`config.mk`:
```
export PLATFORM = ihp-sg13g2
export DESIGN_NAME = mux_pipe_nx1
export DESIGN_NICKNAME = d
export VERILOG_FILES = /design/src/rtl/mux_pipe_nx1.sv
export SDC_FILE = /design/constraint.sdc
export NUM_CORES = 1
export LEC_CHECK = 0
export BUFFER_PORTS_ARGS = -buffer_cell sg13g2_buf_2
export CORE_ASPECT_RATIO = 1.2
export CORE_MARGIN = 17
export CORE_UTILIZATION = 45
export CTS_CLUSTER_SIZE = 4
export DETAILED_ROUTE_END_ITERATION = 8
export GPL_ROUTABILITY_DRIVEN = 0
export HOLD_SLACK_MARGIN = 0.02
export PLACE_DENSITY = 0.69
export SLEW_MARGIN = 20
export SYNTH_ARGS = -nofsm -noshare
export SYNTH_HDL_FRONTEND = slang
export SYNTH_SLANG_ARGS = --single-unit
```
`constraint.sdc`:
```
create_clock -name clk -period 1.1 [get_ports clk]
set_input_delay 0.22 -clock clk [delete_from_list [all_inputs] [get_ports clk]]
set_output_delay 0.22 -clock clk [all_outputs]
set_load 0.05 [all_outputs]
```
`src/rtl/mux_pipe_nx1.sv`:
```
// Pipelined N:1 channel multiplexer built as a registered binary 2:1 tree.
// Stage k resolves select bit k (LSB first), so LEVELS = SEL_W register
// stages. A valid/ready handshake with whole-pipe stall provides
// backpressure. An optional scan counter can supply the index instead of sel.
module mux_pipe_nx1 #(
  parameter int DATA_W    = 8,
  parameter int NUM_CH    = 16,
  parameter int SEL_W     = $clog2(NUM_CH),
  parameter int SCAN_LAST = NUM_CH - 1
) (
  input  logic                     clk,
  input  logic                     rst_n,
  input  logic [NUM_CH*DATA_W-1:0] data_in,
  input  logic [SEL_W-1:0]         sel,
  input  logic                     scan_en,
  input  logic                     in_valid,
  output logic                     in_ready,
  output logic [DATA_W-1:0]        out_data,
  output logic [SEL_W-1:0]         out_ch,
  output logic                     out_err,
  output logic                     out_valid,
  input  logic                     out_ready
);

  localparam int LEVELS = SEL_W;
  localparam int NLEAF  = 1 << SEL_W;

  logic                    advance;
  logic                    launch;
  logic                    launch_err;
  logic [SEL_W-1:0]        launch_idx;
  logic [SEL_W-1:0]        scan_q;
  logic [SEL_W-1:0]        scan_d;
  logic [NLEAF*DATA_W-1:0] leaves;

  // The whole pipe moves together; bubbles are kept, never collapsed.
  assign advance    = !out_valid || out_ready;
  assign in_ready   = advance;
  assign launch     = in_valid && advance;
  assign launch_idx = scan_en ? scan_q : sel;
  assign launch_err = (32'(launch_idx) >= 32'(NUM_CH));

  // Pad the channel set to a power of two; padding leaves read as zero, so an
  // out-of-range index naturally produces zero data at the tree output.
  always_comb begin
    leaves = '0;
    leaves[NUM_CH*DATA_W-1:0] = data_in;
  end

  // Scan counter steps only on scan-mode launches and wraps after SCAN_LAST.
  always_comb begin
    scan_d = scan_q;
    if (launch && scan_en) begin
      scan_d = (32'(scan_q) == 32'(SCAN_LAST)) ? '0 : scan_q + 1'b1;
    end
  end

  // Scan counter register.
  always_ff @(posedge clk or negedge rst_n) begin
    if (!rst_n) begin
      scan_q <= '0;
    end else begin
      scan_q <= scan_d;
    end
  end

  for (genvar k = 0; k < LEVELS; k++) begin : g_lvl
    localparam int NC = NLEAF >> (k + 1);

    logic [2*NC*DATA_W-1:0] src;
    logic [SEL_W-1:0]       src_idx;
    logic                   src_err;
    logic                   src_vld;
    logic [NC*DATA_W-1:0]   dat_d;
    logic [NC*DATA_W-1:0]   dat_q;
    logic [SEL_W-1:0]       idx_q;
    logic                   err_q;
    logic                   vld_q;

    if (k == 0) begin : g_first
      assign src     = leaves;
      assign src_idx = launch_idx;
      assign src_err = launch_err;
      assign src_vld = launch;
    end else begin : g_next
      assign src     = g_lvl[k-1].dat_q;
      assign src_idx = g_lvl[k-1].idx_q;
      assign src_err = g_lvl[k-1].err_q;
      assign src_vld = g_lvl[k-1].vld_q;
    end

    // Halve the candidate set using index bit k.
    always_comb begin
      dat_d = '0;
      for (int j = 0; j < NC; j++) begin
        dat_d[j*DATA_W +: DATA_W] = src_idx[k] ? src[(2*j+1)*DATA_W +: DATA_W]
                                               : src[(2*j)*DATA_W +: DATA_W];
      end
    end

    // Stage register: shifts on advance, otherwise holds (bubbles included).
    always_ff @(posedge clk or negedge rst_n) begin
      if (!rst_n) begin
        dat_q <= '0;
        idx_q <= '0;
        err_q <= 1'b0;
        vld_q <= 1'b0;
      end else if (advance) begin
        dat_q <= dat_d;
        idx_q <= src_idx;
        err_q <= src_err;
        vld_q <= src_vld;
      end
    end
  end

  assign out_data  = g_lvl[LEVELS-1].dat_q;
  assign out_ch    = g_lvl[LEVELS-1].idx_q;
  assign out_err   = g_lvl[LEVELS-1].err_q;
  assign out_valid = g_lvl[LEVELS-1].vld_q;

endmodule

```
### After elaboration in Yosys (flattened, before gate mapping)

Cells that the tools add are included.

| word-level totals | value |
|---|---|
| register bits after elaboration | 144 |
| output and inout bits | 15 |

| operators by class | value |
|---|---|
| $add $sub $neg | 1 |
| equal/unequal tests | 1 |
| multiplexer cells | 17 |
| reductions and logical operators | 4 |

Operators by type and width:

| operator | count |
|---|---|
| 8-bit 2-to-1 mux | 15 |
| 4-bit 2-to-1 mux | 2 |
| 4-bit by 1-bit adder with 4-bit output, second input constant | 1 |
| 4-bit == test, second input constant | 1 |
| 1-bit logical AND | 2 |
| 1-bit zero test | 1 |
| 1-bit logical OR | 1 |

### Depth between registers and ports, before layout

Gate-level depths: netlist (run 1).

| depth | value |
|---|---|
| word-level depth | 4 |
| depth in mapped cells | 6 |

### Least setup slack after synthesis (run 1)

Ideal clock, no wire load.

| timing path | value |
|---|---|
| path kind | reg-to-reg |
| start | reg g_lvl[3].vld_q (netlist: out_valid) |
| end | reg g_lvl[0].idx_q[1] |
| data arrival time | 936 ps |
| required time | 961 ps |
| path slack | 25 ps |
| cell stages (with the launch flop) | 6 |
| cell sequence | dfrbpq_1 nand2b_1 buf_2 buf_2 buf_1 a21oi_1 |

| between the ends | value |
|---|---|
| longest elaborated chain between the ends | 2 |

Ends and longest elaborated chain:

| element | RTL line | source |
|---|---|---|
| start: declaration | 78 | `logic vld_q;` |
| start signal: assignment | 112 | `vld_q <= src_vld;` |
| 1-bit zero test | 37 | `assign advance = !out_valid \|\| out_ready;` |
| 1-bit logical OR | 37 |  |
| via in_ready | 17 | `output logic in_ready,` |
| end signal: assignment | 110 | `idx_q <= src_idx;` |
| end: declaration | 76 | `logic [SEL_W-1:0] idx_q;` |

The timed path passes the listed nets, and every way through them passes these cells.
A chain may end at the register's enable or synchronous reset.

### Final worst setup path (run 1)

| timing path | value |
|---|---|
| start | reg g_lvl[3].vld_q (netlist: out_valid) |
| end | out in_ready |

| between the ends | value |
|---|---|
| longest elaborated chain between the ends | 2 |

Ends and longest elaborated chain:

| element | RTL line |
|---|---|
| 1-bit zero test | 37 |
| 1-bit logical OR | 37 |
| end: declaration | 17 |

No other way between the ends.

==> out/metrics.csv, run 1 <==
metric,value,unit
clock network latency to the later pin of the worst-skew pair,0.37,ns
Synth Flop Type,dfrbpq_1,
arrival time at the worst endpoint,0.84,ns
final net count,986,
Yosys top cell area share,56.6,%
share of the core filled with cells in the final layout,59.8,%
"Cell Area, Synth",12500,um2
number of flip-flops and latches in the synthesized netlist,144,
boundary pin count,152,
Worst-path clk slew,0.03,ns
post-synthesis cell type with the largest combined area,dfrbpq_1,
Critical Path Fanout Max,2,
Leakage,0.813,uW
overall global routing resource usage,7.73,%
Post-synth top cells,"dfrbpq_1 (144), mux2_1 (144), a21oi_1 (118)",
total negative setup slack,0,ns
terminus of the critical flop-to-flop path,g_lvl[0].vld_q$_DFFE_PN0P_,
clock tree from TritonCTS,done,
Mapped Cells,583,
post-synthesis sequential area ratio,56.6,%
cell row count,47,
Final Critical Period,1.06,ns
vertical extent of the die,216,um
Metal3 wire length,9960,um
Worst path max stage delay,0.19,ns
number of hold violations in the final report,0,
post-route ant nets,0,
Yosys warning count,1,
Finish-stage setup viols,0,
max capacitance violation total,0,
Detailed Route WL,23100,um
Buffers on Ports,150,
wire length of the first global-routing pass,36200,um
area of the core,26900,um2
violations in the final reports,fanout limit,
source of the worst register-to-register timing path,out_valid$_DFFE_PN0P_,
post-synthesis area per instance,21.4,um2
result of the run,finished with violations,
reg2reg setup slack,0.07,ns
total number of vias,4904,
number of global-route vias before repair,5545,
critical path start-end classification,register to output port,
worst reg2reg path depth,6,
clock sink count,144,
number of nets in the synthesized netlist,720,
launching element type of the critical path,register,
series of cell instances along the critical path,nand2b_2 -> buf_8 -> buf_16 -> buf_16,
Starting DRT DRC Count,180,
count of inserted antenna diode cells,0,
maximum clock insertion buffer count,3,
Initial DRT Pass Iterations,4,
WL per Instance,26.8,um
remaining routing DRC violations,0,
Tightest Pin Transition,0.291,ns
Worst Hold Path Cells,3,
share of the clock period used by the worst path after layout,96.4,%
Layout area overhead,28.8,%
count of final max-slew check failures,0,
full die area,40200,um2
placed wire-length estimate,17800,um
Die Wd,186,um
library cell appearing most often on the critical path,buf_16,
Post-Route Hold Slack,0.0897,ns
total power density per cell area,1430,nW/um2
Overflow after GRT,0,
starting density of the core,46.4,%
maximum ir drop on the vdd rail,11000,uV
setup skew after layout,0.00769,ns
CTS Buf Count,49,
setup repair after global routing missed its margin,true,
ratio of cells with drive above 1 in the final layout,29.8,%
largest net degree at the start of global routing,17,
cell at the slowest stage of the critical path,dfrbpq_2,
count of distinct cell types in the synthesized netlist,17,
Routed Metal2 length,13100,um
count of inserted tapcells,0,
Clk Tree Root Cell,buf_8,
routed wire length on Metal4,70,um
max-fanout violation count,1,
vias per std cell,5.68,
maximum level of the CTS H-tree,5,
Highest Clock Rate,0.943,GHz
cell types occupying the most area after synthesis,"dfrbpq_1 (57%), mux2_1 (21%), a21oi_1 (8.6%)",
Min-Delay Path Class,input port to register,
number of antenna violations at the first check in global routing,0,
Worst EP required,0.88,ns
Hold Path End,scan_q[0]$_DFFE_PN0P_,
count of hold buffers inserted by post-cts repair,0,
CP Capture Type,output port,
Rel. slew slack,88.4,%
startpoint of the most critical hold path,in_valid,
count of fill cells added during filler insertion,1345,
==> power breakdown <==
part | internal (uW) | switching (uW)
clock network | 4350 | 1880
logic | 3080 | 2490
registers | 10300 | 874
total | 17700 | 5240
==> metal layers <==
| layer | GRT usage [%] | vias to the layer above | part of all wire [%] |
|---|---|---|---|
| Metal1 | - | 2686 | - |
| Metal2 | 19.2 | 2196 | 57 |
| Metal3 | 12.3 | 22 | 43 |
| Metal4 | 0 | 0 | 0.30 |
| Metal5 | 0 | - | 0 |
==> flip-flops by register name, summed over array words and instances, names as in the netlist <==
name and cells:
out_data 8, out_ch 4, g_lvl.dat_q 112, out_valid 1
g_lvl.vld_q 3, g_lvl.idx_q 12, scan_q 4
==> cells in the final DEF (no fill, tap or decap) <==
cell      instances
mux2_2            1
buf_2           178
tielo             1
inv_1            16
dfrbpq_1        143
buf_8            47
dfrbpq_2          1
buf_16           18
a21oi_1         118
nand2b_2          1
buf_4            11
xnor2_1           4
and2_1            2
nor2_1           59
nand4_1           2
nor2b_1          59
nand2b_1          1
mux2_1          144
nand3_1           2
buf_1            55
==> per-stage QoR <==
step,std cells,power (uW),instance area (um2),setup slack [ns]
after global routing,863,24000,16100,-0.0125
after floorplan,583,15000,12500,0.0249
after detailed placement,795,16700,14300,-0.125
after CTS,863,23100,16000,-0.0427
final,863,23000,16100,0.0392
after global placement,795,16600,14300,-0.0887
==> worst max path at each step <==
stage                     startpoint                             to  slack (ns)  cells after the start
2_1_floorplan  out_valid$_DFFE_PN0P_  g_lvl[0].idx_q[1]$_DFFE_PN0P_        0.02                      5
3_3_place_gp                 scan_en  g_lvl[0].dat_q[7]$_DFFE_PN0P_       -0.09                      6
3_5_place_dp                 scan_en  g_lvl[0].dat_q[5]$_DFFE_PN0P_       -0.12                      6
4_1_cts        out_valid$_DFFE_PN0P_                       in_ready       -0.04                      4
5_1_grt        out_valid$_DFFE_PN0P_                       in_ready       -0.01                      4
6_report       out_valid$_DFFE_PN0P_                       in_ready        0.04                      4
==> layout make-up <==
| cell class | instances | area (um2) | area share, % |
|---|---|---|---|
| Clock buffer | 49 | 1500 | 9.37 |
| Sequential cell | 144 | 7060 | 43.9 |
| Multi-Input combinational cell | 393 | 4810 | 29.9 |
| Timing Repair Buffer | 260 | 2590 | 16.2 |
| Tie cell | 1 | 7.26 | 0.0452 |
| Clock inverter | 16 | 87.1 | 0.542 |
==> cell families (layout without fill, tap and decap cells) <==
group                     Yosys count  in the layout  share of synthesized area, %
muxes                             145            145                          21.1
DFF                               144            144                          56.6
and+or+nand+nor                   126            126                          8.34
AOI/OAI and AO/OA                 118            118                          8.59
buffers and inverters              45            325                          4.85
xor gates and xnor gates            4              4                         0.466
other                               1              1                        0.0582
==> critical path: cells and delay by family (launching register included) <==
family	cells	cell delay [ns]
flops	1	0.19
simple gates	1	0.06
buf+inv	3	0.23
==> what timing repair did <==
item / in CTS / in global routing
gates resized for setup: 8 / 5
gates cloned: 0 / 0
pin swaps: 1 / 1
hold endpoints to repair: 0 / 0
setup buffers: 3 / 0
endpoints found under the setup margin: 1 / 23
No activity file was read; power rests on OpenSTA's default activity.
==> run 2, diff against run 1 <==
--- a/config.mk
+++ b/config.mk
@@ -13,6 +13,7 @@
 export DETAILED_ROUTE_END_ITERATION = 8
 export GPL_ROUTABILITY_DRIVEN = 0
 export HOLD_SLACK_MARGIN = 0.02
+export MAX_ROUTING_LAYER = Metal4
 export PLACE_DENSITY = 0.69
 export SLEW_MARGIN = 20
 export SYNTH_ARGS = -nofsm -noshare
==> out/metrics.csv, run 2 (synthesis gave the netlist of run 1 again) <==
metric,value,unit
Routed Metal2 length,13100,um
WL per Instance,26.8,um
Setup Slack @ Placement,-0.125,ns
maximum ir drop on the vdd rail,11000,uV
share of the clock period used by the worst path after layout,96.5,%
number of placed cells counting well taps,795,
Worst path max stage delay,0.19,ns
setup skew after layout,0.00872,ns
library cell appearing most often on the critical path,buf_16,
final net count,986,
result of the run,finished with violations,
count of hold buffers inserted by post-cts repair,0,
maximum clock insertion buffer count,3,
remaining routing DRC violations,0,
Tightest Pin Transition,0.275,ns
area of the core,26900,um2
count of inserted tapcells,0,
overall global routing resource usage,10.6,%
count of final max-slew check failures,0,
Finish-stage setup viols,0,
total negative setup slack,0,ns
"leading cell type in the layout, fill and taps excluded",buf_2,
Overflow after GRT,0,
cell at the slowest stage of the critical path,dfrbpq_2,
max reg flops,112,
violations in the final reports,fanout limit,
Internal Dissipation,17700,uW
clock sink count,144,
number of antenna violations at the first check in global routing,0,
Initial DRT Pass Iterations,4,
Die Wd,186,um
wire length of the first global-routing pass,36300,um
"leading cell types in the layout, fill and taps excluded","buf_2 (178), mux2_1 (144), dfrbpq_1 (143)",
"final std cell area, no fill",16100,um2
clock network latency to the later pin of the worst-skew pair,0.37,ns
series of cell instances along the critical path,nand2b_2 -> buf_8 -> buf_16 -> buf_16,
launching element type of the critical path,register,
total number of vias,4906,
Detailed Route WL,23100,um
vias per std cell,5.68,
boundary pin count,152,
Rel. slew slack,89.0,%
routed wire length on Metal4,69,um
Highest Clock Rate,0.942,GHz
largest net degree at the start of global routing,17,
GR Util Metal3,12.3,%
vertical extent of the die,216,um
max-fanout violation count,1,
clock network power share,27.1,%
Layout area overhead,28.8,%
source of the worst register-to-register timing path,out_valid$_DFFE_PN0P_,
Final Critical Period,1.06,ns
Combinational Power Share,24.2,%
Worst EP required,0.88,ns
count of fill cells added during filler insertion,1345,
layer with the highest usage,Metal2,
placement-stage cell area,14300,um2
Min-Delay Path Class,input port to register,
total power density per cell area,1430,nW/um2
post-route ant nets,0,
routing usage on Metal4,0,%
Buffers on Ports,150,
start point of the critical path,out_valid$_DFFE_PN0P_,
Clk Tree Root Cell,buf_8,
startpoint of the most critical hold path,in_valid,
Starting DRT DRC Count,196,
critical path start-end classification,register to output port,
ratio of cells with drive above 1 in the final layout,29.8,%
switching power share of the total,22.8,%
max capacitance violation total,0,
full die area,40200,um2
starting density of the core,46.4,%
CP Capture Type,output port,
"count of placed standard cells in the final layout, fillers left out",863,
final worst-path setup slack,0.0383,ns
number of hold violations in the final report,0,
Leakage,0.813,uW
Biggest register,g_lvl.dat_q,
setup repair after global routing missed its margin,true,
Worst-path clk slew,0.03,ns
clock tree from TritonCTS,done,
number of global-route vias before repair,5556,
CTS Buf Count,49,
Post-Route Hold Slack,0.0859,ns
GR Metal2 Demand/Resource,19.1,%
Metal3 wire length,9960,um
Critical Path Fanout Max,2,
cell row count,47,
portion of total power attributed to sequential cells,48.7,%
net switching power figure,5240,uW
maximum level of the CTS H-tree,5,
placed wire-length estimate,17800,um
count of inserted antenna diode cells,0,
arrival time at the worst endpoint,0.84,ns
[run 2: cell counts in the layout (fill, tap and decap cells not counted)]
Identical to the previous run, type by type.
[run 2: final timing paths]
check | to | slack (ns) | cells after the start
max | in_ready | 0.04 | 4
min reg2reg | out_valid$_DFFE_PN0P_ | 0.29 | 1
max reg2reg | g_lvl[1].vld_q$_DFFE_PN0P_ | 0.07 | 6
min in group asynchronous | g_lvl[1].dat_q[30]$_DFFE_PN0P_ | 0.16 | 1
min | scan_q[1]$_DFFE_PN0P_ | 0.09 | 3
max in group asynchronous | g_lvl[2].dat_q[6]$_DFFE_PN0P_ | 0.56 | 3
[run 2: area by class of cell]
| class | count | area, um2 | share of cell area [%] |
|---|---|---|---|
| Sequential cell | 144 | 7060 | 43.9 |
| Clock inverter | 16 | 87.1 | 0.542 |
| Tie cell | 1 | 7.26 | 0.0452 |
| Multi-Input combinational cell | 393 | 4810 | 29.9 |
| Timing Repair Buffer | 260 | 2590 | 16.2 |
| Clock buffer | 49 | 1500 | 9.37 |
[run 2: through the flow]
stage / utilization [%] / power [uW]
6_report: 59.8 / 23000
3_5_place_dp: 53.4 / 16700
3_3_place_gp: 53.4 / 16600
5_1_grt: 59.8 / 24000
2_1_floorplan: - / 15000
4_1_cts: 59.7 / 23100
[run 2: repair_timing]
| item | CTS | global route |
|---|---|---|
| setup endpoints to repair | 1 | 28 |
| setup buffers | 3 | 0 |
| pin swaps | 1 | 0 |
| gates resized for setup | 8 | 5 |
[run 2: power groups by stage]
stage / Clock [uW] / Combinational, uW / Sequential [uW]
after floorplan: 0 / 3760 / 11300
after global placement: 0 / 5340 / 11200
after detailed placement: 0 / 5470 / 11300
after CTS: 6270 / 5600 / 11200
after global routing: 6540 / 6080 / 11400
final: 6230 / 5570 / 11200
[run 2: worst max-delay path: cells and delay by family (launching register included)]
family / cells / cell delay, ns
buf+inv: 3 / 0.23
flops: 1 / 0.19
simple gates: 1 / 0.06
[run 2: layer usage]
metal	share of wire, %	vias to the layer above
Metal2	57	2200
Metal1	-	2683
Metal4	0.30	0
Metal5	0	-
Metal3	43	23
